[config.mk]
export PLATFORM = asap7
export DESIGN_NAME = sync_fifo_param
export DESIGN_NICKNAME = d
export VERILOG_FILES = /design/src/rtl/sync_fifo_param.sv
export SDC_FILE = /design/constraint.sdc
export NUM_CORES = 1
export LEC_CHECK = 0
export BUFFER_PORTS_ARGS = -buffer_cell BUFx3_ASAP7_75t_R
export CORE_ASPECT_RATIO = 0.75
export CORE_UTILIZATION = 53
export CORNER = TC
export DETAILED_ROUTE_END_ITERATION = 6
export PLACE_DENSITY = 0.72
export SLEW_MARGIN = 20
export SYNTH_ARGS = -nofsm -noshare
export SYNTH_HDL_FRONTEND = slang
export SYNTH_SLANG_ARGS = --single-unit
[constraint.sdc]
# times in ps, capacitances in fF
create_clock -name clk -period 560 [get_ports clk]
set_clock_uncertainty 10 [all_clocks]
set_input_delay 28 -clock clk [delete_from_list [all_inputs] [get_ports clk]]
set_output_delay 28 -clock clk [all_outputs]
set_load 5 [all_outputs]
[src/rtl/sync_fifo_param.sv]
// sync_fifo_param: single-clock parametrised FIFO with occupancy count,
// almost-full/almost-empty thresholds, overflow/underflow pulses and a
// selectable read mode (registered read or first-word-fall-through).
//
// Ports:
//   clk           rising-edge clock
//   reset         asynchronous, active-high reset
//   w_en/data_in  write request and write data
//   r_en          read request (FWFT=1: pop of the presented head word)
//   data_out      read data
//   data_valid    data_out holds valid read data
//   full/empty    count == depth / count == 0
//   almost_full   count >= AF_THRESH
//   almost_empty  count <= AE_THRESH
//   count         occupancy, 0..depth
//   overflow      one-cycle pulse after a write request while full
//   underflow     one-cycle pulse after a read request while empty
module sync_fifo_param #(
   parameter int DATA_W    = 8,
   parameter int ADDR_W    = 4,
   parameter int AF_THRESH = 12,
   parameter int AE_THRESH = 4,
   parameter int FWFT      = 0
) (
   input  logic              clk,
   input  logic              reset,
   input  logic              w_en,
   input  logic [DATA_W-1:0] data_in,
   input  logic              r_en,
   output logic [DATA_W-1:0] data_out,
   output logic              data_valid,
   output logic              full,
   output logic              empty,
   output logic              almost_full,
   output logic              almost_empty,
   output logic [ADDR_W:0]   count,
   output logic              overflow,
   output logic              underflow
);

   localparam int              DEPTH   = 2**ADDR_W;
   localparam logic [ADDR_W:0] DEPTH_C = (ADDR_W+1)'(DEPTH);
   localparam logic [ADDR_W:0] AF_C    = (ADDR_W+1)'(AF_THRESH);
   localparam logic [ADDR_W:0] AE_C    = (ADDR_W+1)'(AE_THRESH);
   localparam logic [ADDR_W:0] PTR_ONE = {{ADDR_W{1'b0}}, 1'b1};

   logic [DATA_W-1:0] mem_q [DEPTH];
   logic [ADDR_W:0]   wptr_q, wptr_d;
   logic [ADDR_W:0]   rptr_q, rptr_d;
   logic              overflow_q, underflow_q;
   logic              wr_ok, rd_ok;

   // The extra wrap bit lets the difference reach DEPTH without aliasing
   // to zero, so full and empty stay distinct across any number of wraps.
   assign count        = wptr_q - rptr_q;
   assign full         = (count == DEPTH_C);
   assign empty        = (count == '0);
   assign almost_full  = (count >= AF_C);
   assign almost_empty = (count <= AE_C);

   // Acceptance is judged on the pre-edge flags, so a simultaneous
   // read+write on a full FIFO drops the write and on an empty FIFO
   // drops the read.
   assign wr_ok = w_en & ~full;
   assign rd_ok = r_en & ~empty;

   always_comb begin
      wptr_d = wptr_q;
      rptr_d = rptr_q;
      if (wr_ok) wptr_d = wptr_q + PTR_ONE;
      if (rd_ok) rptr_d = rptr_q + PTR_ONE;
   end

   always_ff @(posedge clk or posedge reset) begin
      if (reset) begin
         wptr_q      <= '0;
         rptr_q      <= '0;
         overflow_q  <= 1'b0;
         underflow_q <= 1'b0;
      end else begin
         wptr_q      <= wptr_d;
         rptr_q      <= rptr_d;
         overflow_q  <= w_en & full;
         underflow_q <= r_en & empty;
      end
   end

   assign overflow  = overflow_q;
   assign underflow = underflow_q;

   // Storage is deliberately not reset.
   always_ff @(posedge clk) begin
      if (wr_ok) mem_q[wptr_q[ADDR_W-1:0]] <= data_in;
   end

   generate
      if (FWFT == 0) begin : g_std_read
         logic [DATA_W-1:0] dout_q;
         logic              dvalid_q;

         always_ff @(posedge clk or posedge reset) begin
            if (reset) begin
               dout_q   <= '0;
               dvalid_q <= 1'b0;
            end else if (rd_ok) begin
               dout_q   <= mem_q[rptr_q[ADDR_W-1:0]];
               dvalid_q <= 1'b1;
            end else begin
               dvalid_q <= 1'b0;
            end
         end

         assign data_out   = dout_q;
         assign data_valid = dvalid_q;
      end else begin : g_fwft_read
         // Head word is presented straight from the array. It is forced to
         // zero while empty so the output is defined (zero) out of reset,
         // where the unreset array would otherwise show stale contents.
         assign data_out   = empty ? '0 : mem_q[rptr_q[ADDR_W-1:0]];
         assign data_valid = ~empty;
      end
   endgenerate

endmodule

==> results of run 1 <==
[registers in the layout, summed over array words and instances, names as in the netlist]
name and cells:
data_out 8, data_valid 1, mem_q 128, overflow 1, rptr_q 5, underflow 1
wptr_q 5
[path summary, 6_finish.rpt]
kind,startpoint,endpoint
setup / recovery,rptr_q[1]$_DFFE_PP0P_,full
hold / removal,reset,underflow$_DFF_PP0_
setup reg to reg,rptr_q[1]$_DFFE_PP0P_,mem_q[14][2]$_DFFE_PP_
hold reg to reg,wptr_q[4]$_DFFE_PP0P_,wptr_q[4]$_DFFE_PP0P_
max in group asynchronous,reset,data_out[0]$_DFFE_PP0P_
min in group clk,r_en,underflow$_DFF_PP0_
[metal layers]
| layer | vias to the layer above | wire (um) | track usage, % |
|---|---|---|---|
| M1 | 2793 | - | - |
| M2 | 4036 | 918 | 25.6 |
| M3 | 419 | 926 | 17.3 |
| M4 | 31 | 244 | 3.28 |
| M5 | 2 | 24 | 1.38 |
| M6 | 0 | 1 | 0 |
| M7 | - | 0 | 0 |
[metrics by stage]
step	util, %	hold WS (ps)
after floorplan	-	19.6
after global placement	52.8	37.8
after detailed placement	52.8	37.9
after CTS	56.6	0.210
after global routing	56.6	6.02
final	56.6	3.96
[worst max-delay path, cell delays in order, from the launching register on]
cell and delay (ps):
DFFASRHQNx1 61, BUFx3 72, OA211x2 80, OR4x1 48, AND4x2 46, AND2x4 35
BUFx3 25
[kinds of logic after synthesis]
logic type	count (synthesis)
AOI/OAI and AO/OA	239
xor gates and xnor gates	15
adders and majority gates	3
buffers and inverters	156
DFF	149
other	1
and+or+nand+nor	282
[timing repair]
action                                 4_1_cts  5_1_grt
hold buffers                                25        1
endpoints found under the hold margin      155        2
setup buffers                                0        0
[power breakdown]
group	leakage, uW	switching (uW)	internal [uW]
Clock	0.00769	134	171
Sequential	0.0327	123	592
Combinational	0.0529	506	539
[cells in the final DEF, fill, tap and decap left out, types with 2 or more instances in the layout]
cell type,instances
NAND2x1,197
OA21x2,138
DFFHQNx1,128
INVx1,76
OA211x2,61
OR3x1,42
BUFx3,36
AO21x1,26
BUFx2,26
DFFASRHQNx1,21
TIEHIx1,21
BUFx10,20
AND3x1,16
AND2x2,12
OAI21x1,9
OR2x2,7
XOR2x2,6
XNOR2x2,5
INVx2,3
XNOR2x1,3
CKINVDCx5p33,3
INVx3,3
MAJx2,2
NOR2x1,2
INVx4,2
INVx6,2
[layout make-up]
| type | instances | share of cell area [%] |
|---|---|---|
| Clock buffer | 22 | 3.73 |
| Clock inverter | 10 | 1.37 |
| Inverter | 81 | 3.19 |
| Multi-Input combinational cell | 539 | 45.5 |
| Sequential cell | 149 | 38.7 |
| Tap cell | 92 | 2.29 |
| Tie cell | 21 | 0.785 |
| Timing Repair Buffer | 63 | 4.44 |
==> run summary, run 1 <==
The number of instances in the synthesized netlist is 845, and the detail-routed net length per standard cell is 2.16 um. Mean area per synthesized cell: 0.131 sq um. The logs give 1 for the count of warnings emitted by yosys and 919 for the cell count after placement. Total overflow reported by the global router: 0.

Proportion of layout cells with a drive suffix above 1: 38.3%. Detailed placement ended at an HPWL of 1.36 mm. Ranked by instance count, the synthesized netlist is headed by NAND2x1 (197), OA21x2 (138), DFFHQNx1 (128). Measured against its own limit, the worst slew margin works out to 9.56%. For this design the top-level I/O count stands at 32. The number of vias in the routed layout was 7,281. Data on the critical path is required at its endpoint by 522 ps. The filler-free cell count of the finished design is 977.

The portion of synthesized cell area occupied by the leading cell type was 33.7%; the number of H-tree levels was 4. The synthesized netlist devotes 0.421% of its cell area to adder and majority cells. The dominant cell by count in the synthesized netlist was NAND2x1.

The sum of internal, switching and leakage power is 2070 uW, and the overall fraction of global-route tracks in use is 9.71%. The number of slew-limit violations in the final report is 0. The detailed router's first-iteration violation count was 220.

TritonCTS built the clock tree. After clock tree synthesis, the clock-pin slew on the worst setup and hold paths is 16 ps. The tools report the wire length reported by the detailed router as 2.11 mm. For this run, the detailed router's first-pass iteration total came to 4. The worst setup path is captured at an output port. The sequential cells in the finished layout cover a total of 45.3 sq um. The worst register-to-register path has a setup slack of 76 ps. At the end of routability-driven placement, the weighted congestion stood at 0.567. The placed instances occupy a cell area of 109 sq um.

The dominant cell type by area after synthesis was DFFHQNx1. The clock sink count is 149, and the simple-gate portion of the synthesized area is 22.4%. The peak fanout along the critical path is 66, and the worst slack after detailed placement is 78.1 ps. The number of failing hold endpoints at the final stage came out at 0. The critical path start-end classification was register to output port. In this run the tool buffered the top-level ports with 31 buffer cells.

After Yosys synthesis, XOR and XNOR cells account for 2.22% of the synthesized area. The die is 18.7 um wide. The floorplan step set the die height to 14.5 um.

The layout net count came out at 885. Entering global routing, the biggest net connects 97 pins. Summed over all failing endpoints, the final setup total negative slack is 0 ps.

The cell count of the worst reg-to-reg path was 7. The worst path uses 88.4% of the clock period. The total CTS buffers is 17, and the minimum clock period is 495 ps. The tools report the buffer type at the clock tree root as BUFx4. At the pin with the least slew margin, the transition time is 289 ps. The via count of the first global-routing pass was 6,329. The logs give 0 for the final number of setup-violating endpoints and 0 for the remaining antenna violation count. The class of the worst hold path is input pin to asynchronous set/reset pin. For the site row count, the log shows 46. After routing the design area is 117 sq um. The run finished with clean final reports.

The filler cells instantiated in the layout total 1,022. The global-route wire length before repair is 3.34 mm. The DRC violation count after routing is 0, and the highest attainable clock frequency is 2020 MHz.

The slack of the critical path is 65.0 ps, and the fraction of registers with async set or reset after synthesis is 14.1%. Data arrives at the worst endpoint at 457 ps. Power per standard cell area: 17,700 nW/um^2.

Setup repair after global routing left no endpoint under its margin. Yosys attributes the largest share of cell area to DFFHQNx1 (34%), NAND2x1 (16%), OA21x2 (13%). The insertion delay of the later-clocked pin in the worst-skew pair is 86 ps. The multi-input combinational cell area was 53.2 sq um; the growth of design area from synthesis to finish was 5.59%. By area, the combinational part of the netlist is dominated by compound AO/OA/AOI/OAI gates. The via density per instance was 7.45. The tools report the starting utilization of the core area as 53.6%.

The worst setup path is launched from a register. In this run, post-CTS repair resized a total of 0 instances. Summing the sequential cell areas from Yosys gives 40.9% of the chip area.

For the die area, the log shows 271 sq um. The fraction of the mapped netlist area in compound gates is 23.0%, and the highest ir drop seen on vdd is 15.7 mV. The analysis attributes to cell leakage a power of 0.0933 uW.

The synthesized netlist contains 38 unique library cells. The prevailing post-synth register cell was DFFHQNx1. Across the run, the number of max-cap violations was 0.

After synthesis the cells add up to 111 sq um. Count of inserted antenna diode cells: 0. Synthesis inferred 149 register bits. Counting along the longest clock path gives a buffer depth of 2. After floorplanning, the core was sized to cover 207 sq um.
No activity file was read; power rests on OpenSTA's default activity.
==> run 2, diff against run 1 <==
clock period = 595 ps   (was 560 ps; I/O delays follow)
==> run summary, run 2 (synthesis results as in run 1) <==
The buffer depth of the longest clock path was 2 (unchanged). The via count of the first global-routing pass is 6,322 (-0.11%), and the site row count is 46 (unchanged). The tools report the required time at the worst-slack endpoint as 555 ps (+33 ps). From synthesis to final layout, the design area changed by 6.20%.

The clock-pin slew on the worst setup and hold paths is 18 ps (about the same), and the layout net count is 883 (-0.23%). The class of the worst hold path was input pin to register. The count of inserted antenna diode cells is 0 (unchanged). The tools report the number of failing hold endpoints at the final stage as 0 (unchanged).

The tools report the destination of the worst register-to-register timing path as mem_q[13][7]$_DFFE_PP_. The count of TritonRoute iterations in the first routing pass was 3 (-1). Final number of setup-violating endpoints: 0 (unchanged). For the sum of routed wire segments on M2, the log shows 896 um (-2.4%). The run gives 958 um (+3.5%) as the M3 wire length.

The setup TNS is 0 ps (unchanged), and the number of top-level pins is 32 (unchanged). The worst hold path startpoint was w_en. The transition at the pin with the smallest max-transition slack is 294 ps (+4.24 ps). Counting stages on the worst path, the most repeated cell is XNOR2x2. The run gives 3.29 mm (-1.4%) as the global-route wire length before repair. For this run, the top clock speed supported by timing is 1980 MHz. The logs give 106 ps (+30 ps) for the reg-to-reg setup timing slack and 0 (unchanged) for the number of buffers inserted to repair setup after CTS. TritonCTS built the clock tree. For hold timing, the worst endpoint is wptr_q[0]$_DFFE_PP0P_. The run gives 1960 uW (-5.3%) as the sum of internal, switching and leakage power. The via density per instance was 7.48 (+0.38%).

The routed wire length on M4 was 240 um (-1.6%). Total leakage power: 0.0936 uW (+0.34%). The cell count of the worst reg-to-reg path was 8 (+1); the insertion delay of the later-clocked pin in the worst-skew pair was 86 ps (about the same). The horizontal die dimension works out to 18.7 um (unchanged). The run gives 2.12 mm (+0.33%) as the wire length reported by the detailed router. The tools report the total of cells resized after clock tree synthesis as 0 (unchanged). The routability congestion estimate from global placement is 0.550 (-2.9%). The element type at the critical path end is an output port. The detail-routed net length per standard cell works out to 2.18 um (+0.54%). The logs give 53.6% (unchanged) for the starting utilization of the core area and 271 sq um (unchanged) for the die area.

The peak fanout along the critical path came out at 21 (-68%). The tools report the sum of net half-perimeters after detailed placement as 1.37 mm (+0.57%). The library cell used most frequently in the layout, excluding fill and tap cells, is NAND2x1. The clock sink count was 149 (unchanged).

For the number of vias in the routed layout, the log shows 7,294 (+0.18%). The run finished with clean final reports. The cell with the largest stage delay on the worst path is AND4x2. The worst-case headroom to the max-slew limit is 8.23% (-1.3 points), and the number of flip-flops in the largest register is 128 (unchanged). Post-route clock period utilization: 84.9%.

The total CTS buffers came out at 17 (unchanged). The number of slew-limit violations in the final report is 0 (unchanged), and the power per standard cell area is 16,600 nW/um^2 (-5.9%). The peak per-stage delay on the critical path came out at 71 ps (-9 ps).

The run gives 13.0 mV (-17%) as the highest ir drop seen on vdd. Walking the worst path, the cells encountered are INVx2, AND2x2, FAx1, XNOR2x2, XNOR2x2, AND4x2, AND2x4, BUFx3. The proportion of layout cells with a drive suffix above 1 is 38.2% (-0.14 points). For the total overflow reported by the global router, the log shows 0 (unchanged). The critical path start-end classification was register to output port. The count of hold-fix buffers inserted at cts was 25 (unchanged). STA classifies the critical path startpoint as a register.

The number of port buffers is 31 (unchanged), and the remaining antenna violation count is 0 (unchanged). The number of cells on the worst hold path was 5; the core outline area was 207 sq um (unchanged). The overall fraction of global-route tracks in use was 9.63% (-0.076 points). Leaving out fill and tap cells, the most frequent cells in the layout are NAND2x1 (197), OA21x2 (138), DFFHQNx1 (128).

For the max-capacitance violation count, the log shows 0 (unchanged). The number of H-tree levels was 4 (unchanged); the maximum number of pins on one net before global-route repair was 97 (unchanged). The arrival time reported for the critical path endpoint came out at 466 ps (+9 ps). The vertical die dimension came out at 14.5 um (unchanged). The detailed router's first-iteration violation count is 161 (-27%).

The tools report the buffer type at the clock tree root as BUFx4. The minimum clock period works out to 505 ps. In this run the critical register-to-register path is launched from rptr_q[0]$_DFFE_PP0P_. The tools report the DRC violation count after routing as 0 (unchanged). Setup repair after global routing left no endpoint under its margin.
==> run 2: cell count changes in the layout (fill, tap and decap cells not counted), sizes merged <==
cell / previous run / this run
BUF: 85 / 80
CKINVDC: 3 / 6
==> run 2: per-layer routing <==
| layer | track usage (%) | vias up | share of wire, % |
|---|---|---|---|
| M6 | 0 | 0 | 0 |
| M4 | 2.91 | 31 | 11 |
| M2 | 25.1 | 4055 | 42 |
| M1 | - | 2788 | - |
| M7 | 0 | - | 0 |
| M3 | 17.5 | 420 | 45 |
| M5 | 1.70 | 0 | 1.2 |
==> run 2: where the power goes <==
group / internal [uW] / total [uW] / switching, uW
Combinational: 506 / 985 / 479
Clock: 158 / 298 / 140
Sequential: 557 / 673 / 116
Total: 1220 / 1960 / 735
==> run 2: worst max path at each step <==
stage,start,slack [ps],endpoint,depth (start not counted)
final,rptr_q[0]$_DFFE_PP0P_,90,full,8
after global routing,rptr_q[0]$_DFFE_PP0P_,75,full,8
after CTS,rptr_q[0]$_DFFE_PP0P_,90,full,8
after detailed placement,rptr_q[0]$_DFFE_PP0P_,114,mem_q[12][5]$_DFFE_PP_,8
after global placement,rptr_q[0]$_DFFE_PP0P_,118,mem_q[12][3]$_DFFE_PP_,8
after floorplan,rptr_q[1]$_DFFE_PP0P_,150,wptr_q[3]$_DFFE_PP0P_,12
==> run 2: per-stage QoR <==
step / cell area (sq um) / worst slack [ps] / hold slack (ps) / cells / utilization (%)
final: 118 / 89.5 / 5.14 / 975 / 57.0
after global routing: 118 / 74.6 / 1.39 / 975 / 57.0
after CTS: 118 / 89.6 / 0.733 / 975 / 57.0
after detailed placement: 109 / 114 / 40.3 / 918 / 52.8
after global placement: 109 / 118 / 39.4 / 918 / 52.8
after floorplan: 112 / 150 / 21.4 / 865 / -
==> run 2: layout make-up <==
class | instances | area [sq um]
clock buffers | 19 | 4.01
tie cells | 21 | 0.919
flip-flops and latches | 149 | 45.3
multi-input cells | 539 | 53.2
inverters | 81 | 3.73
fillers | 999 | 88.9
repair buffers | 61 | 5.09
well taps | 92 | 2.68
clock inverters | 13 | 2.73
==> run 2: worst max-delay path: cells and delay by family (launching register included) <==
family	cells	cell delay (ps)
buffers and inverters	2	60
and+or+nand+nor	3	144
xor gates and xnor gates	2	76
DFF	1	67
adders and majority gates	1	31
==> run 3, diff against run 2 <==
PLACE_DENSITY = 0.75   (was 0.72)
clock period = 410 ps   (was 595 ps; I/O delays follow)
==> run summary, run 3 (synthesis results as in run 1) <==
The startpoint identified for the worst hold timing path is data_in[0]. The run gives 95 (-2.1%) as the maximum number of pins on one net before global-route repair. The run gives 9.77% (+0.14 points) as the overall fraction of global-route tracks in use.

The reg-to-reg setup timing slack is 3 ps (-103 ps), and the detail-routed net length per standard cell is 2.10 um (-3.3%). The run gives 53.6% (unchanged) as the starting utilization of the core area. The run gives 149 (unchanged) as the clock sink count.

Number of vias in the routed layout: 7,413 (+1.6%). For the sum of net half-perimeters after detailed placement, the log shows 1.35 mm (-1.6%). The switching power total is 1080 uW (+46%). The run gives 21.0 mV (+61%) as the highest ir drop seen on vdd. The element type at the critical path end is an output port. Number of top-level pins: 32 (unchanged). Leaving out fill and tap cells, the most frequent cell in the layout is NAND2x1. The count of TritonRoute iterations in the first routing pass came out at 4 (+1).

Count of inserted antenna diode cells: 0 (unchanged). Buffer depth of the longest clock path: 2 (unchanged). Remaining antenna violation count: 0 (unchanged).

The global-route wire length before repair is 3.32 mm (+0.76%), and the multi-input combinational cell area is 54.9 sq um (+3.1%). STA classifies the critical path startpoint as a register. From synthesis to final layout, the design area changed by 11.2%. The setup TNS was -16.4 ps (-16.4 ps). The run finished, with violations left.

The number of flip-flops in the largest register works out to 128 (unchanged). The power per standard cell area is 24,200 nW/um^2 (+46%), and the number of cells on the worst hold path is 4 (-1). The startpoint of the lowest-slack register-to-register path was rptr_q[0]$_DFFE_PP0P_.

The required time at the worst-slack endpoint came out at 380 ps (-176 ps). The max-capacitance violation count was 0 (unchanged). The number of H-tree levels was 4 (unchanged). The final design utilization came out at 59.6% (+2.7 points). The tools report the clock network fraction of design power as 14.2% (-1.0 points). The slack of the critical path came out at -8.89 ps (-98.4 ps). For hold timing, the worst endpoint is mem_q[12][0]$_DFFE_PP_. The via density per instance was 7.27 (-2.8%).

The cell count of the worst reg-to-reg path was 11 (+3). For the worst slack after detailed placement, the log shows 13.7 ps (-100 ps). Critical path start-end classification: register to output port. Via count of the first global-routing pass: 6,444 (+1.9%). The number of port buffers was 31 (unchanged); the post-route clock period utilization was 102%. For the die area, the log shows 271 sq um (unchanged). Routability congestion estimate from global placement: 0.571 (+3.7%). The insertion delay of the later-clocked pin in the worst-skew pair was 86 ps (about the same); the detailed router's first-iteration violation count was 169 (+5.0%). The tools report the buffer type at the clock tree root as BUFx4.

The wire length reported by the detailed router is 2.14 mm (+1.1%), and the number of failing hold endpoints at the final stage is 0 (unchanged). Arrival time reported for the critical path endpoint: 388 ps (-77 ps). The tightest min-delay check is of the input pin to register type. The final number of setup-violating endpoints came out at 2 (+2). The logs give 52.7% (+2.3 points) for the part of the power in combinational logic and 45.3 sq um (unchanged) for the storage element area. The transition at the pin with the smallest max-transition slack was 171 ps (-122 ps); the layout net count was 927 (+5.0%).

In the layout the commonest cells are NAND2x1 (172), OA21x2 (138), DFFHQNx1 (128). Peak fanout along the critical path: 4 (-81%). For the total CTS buffers, the log shows 17 (unchanged). For the sequential share of power, the log shows 33.0% (-1.4 points).

The minimum clock period is 419 ps. The total leakage power is 0.106 uW (+13%). For the internal power component, the log shows 1910 uW (+56%). Site row count: 46 (unchanged). The vertical die dimension is 14.5 um (unchanged). Setup repair after global routing could not meet its margin everywhere. The proportion of layout cells with a drive suffix above 1 is 43.9% (+5.7 points). The DRC violation count after routing came out at 0 (unchanged). Switching fraction of total power: 36.1% (-1.5 points).

The number of slew-limit violations in the final report is 0 (unchanged), and the clock-pin slew on the worst setup and hold paths is 15 ps (-3 ps). TritonCTS built the clock tree. The checks that failed: setup timing. The endpoint identified for the worst register-to-register timing path is mem_q[11][2]$_DFFE_PP_. For the layout filler cell count, the log shows 1,017 (+1.8%). Worst-case headroom to the max-slew limit: 46.4% (+38 points). The core outline area is 207 sq um (unchanged), and the total overflow reported by the global router is 0 (unchanged). The horizontal die dimension is 18.7 um (unchanged).

Derived from the worst setup path, the maximum achievable clock frequency is 2390 MHz.
run 3: cell type report:
type                            count  area share, %
Multi-Input combinational cell    539           44.5
Tap cell                           92           2.18
Timing Repair Buffer              104           8.20
Sequential cell                   149           36.8
Timing Repair inverter              1         0.0474
Clock inverter                      4          0.284
Tie cell                           21          0.746
Clock buffer                       28           4.16
Inverter                           81           3.08
run 3: metal layers:
| layer | track usage [%] | part of all wire, % | wire (um) | up-vias |
|---|---|---|---|---|
| M1 | - | - | - | 2876 |
| M2 | 26.3 | 44 | 935 | 4096 |
| M3 | 17.1 | 44 | 934 | 409 |
| M4 | 2.88 | 12 | 251 | 32 |
| M5 | 1.76 | 1.1 | 23 | 0 |
| M6 | 0 | 0 | 0 | 0 |
| M7 | 0 | 0 | 0 | - |
run 3: how the worst max path moves through the flow:
stage                                startpoint                      to  cells after the start
after CTS                 rptr_q[0]$_DFFE_PP0P_                    full                      9
after floorplan           rptr_q[0]$_DFFE_PP0P_   wptr_q[3]$_DFFE_PP0P_                     13
after global routing      rptr_q[0]$_DFFE_PP0P_                    full                      9
after detailed placement  rptr_q[0]$_DFFE_PP0P_   mem_q[7][7]$_DFFE_PP_                     10
final                     rptr_q[0]$_DFFE_PP0P_                    full                      9
after global placement    rptr_q[0]$_DFFE_PP0P_  mem_q[10][2]$_DFFE_PP_                     10
run 3: repair_timing:
action,in CTS,in global routing
hold buffers,28,0
setup buffers,6,3
endpoints found under the setup margin,5,120
gates cloned,1,1
hold endpoints to repair,156,0
gates resized for setup,7,8
pin swaps,5,4
run 3: power by group through the flow:
stage               sequential [uW]  combinational (uW)  clock, uW
floorplan                       976                1390          0
global route                    999                1640        441
finish                          985                1570        425
CTS                             985                1550        425
detailed placement              998                1480          0
global placement                998                1470          0
run 3: critical path, cell delays in order (launching register included):
cell and delay, ps:
DFFASRHQNx1 69, INVx4 11, AND2x4 20, FAx1 31
XNOR2x2 44, XNOR2x2 31, AND4x2 37, BUFx6f 20
AND2x4 19, BUFx6f 18
run 3: metrics by stage:
| stage | total power [uW] | hold WS [ps] | instance area [sq um] | instances |
|---|---|---|---|---|
| floorplan | 2360 | 12.1 | 115 | 865 |
| global placement | 2470 | 29.6 | 114 | 948 |
| detailed placement | 2480 | 29.6 | 114 | 948 |
| CTS | 2960 | 6.65 | 123 | 1015 |
| global route | 3080 | 4.69 | 123 | 1019 |
| finish | 2980 | 7.82 | 123 | 1019 |
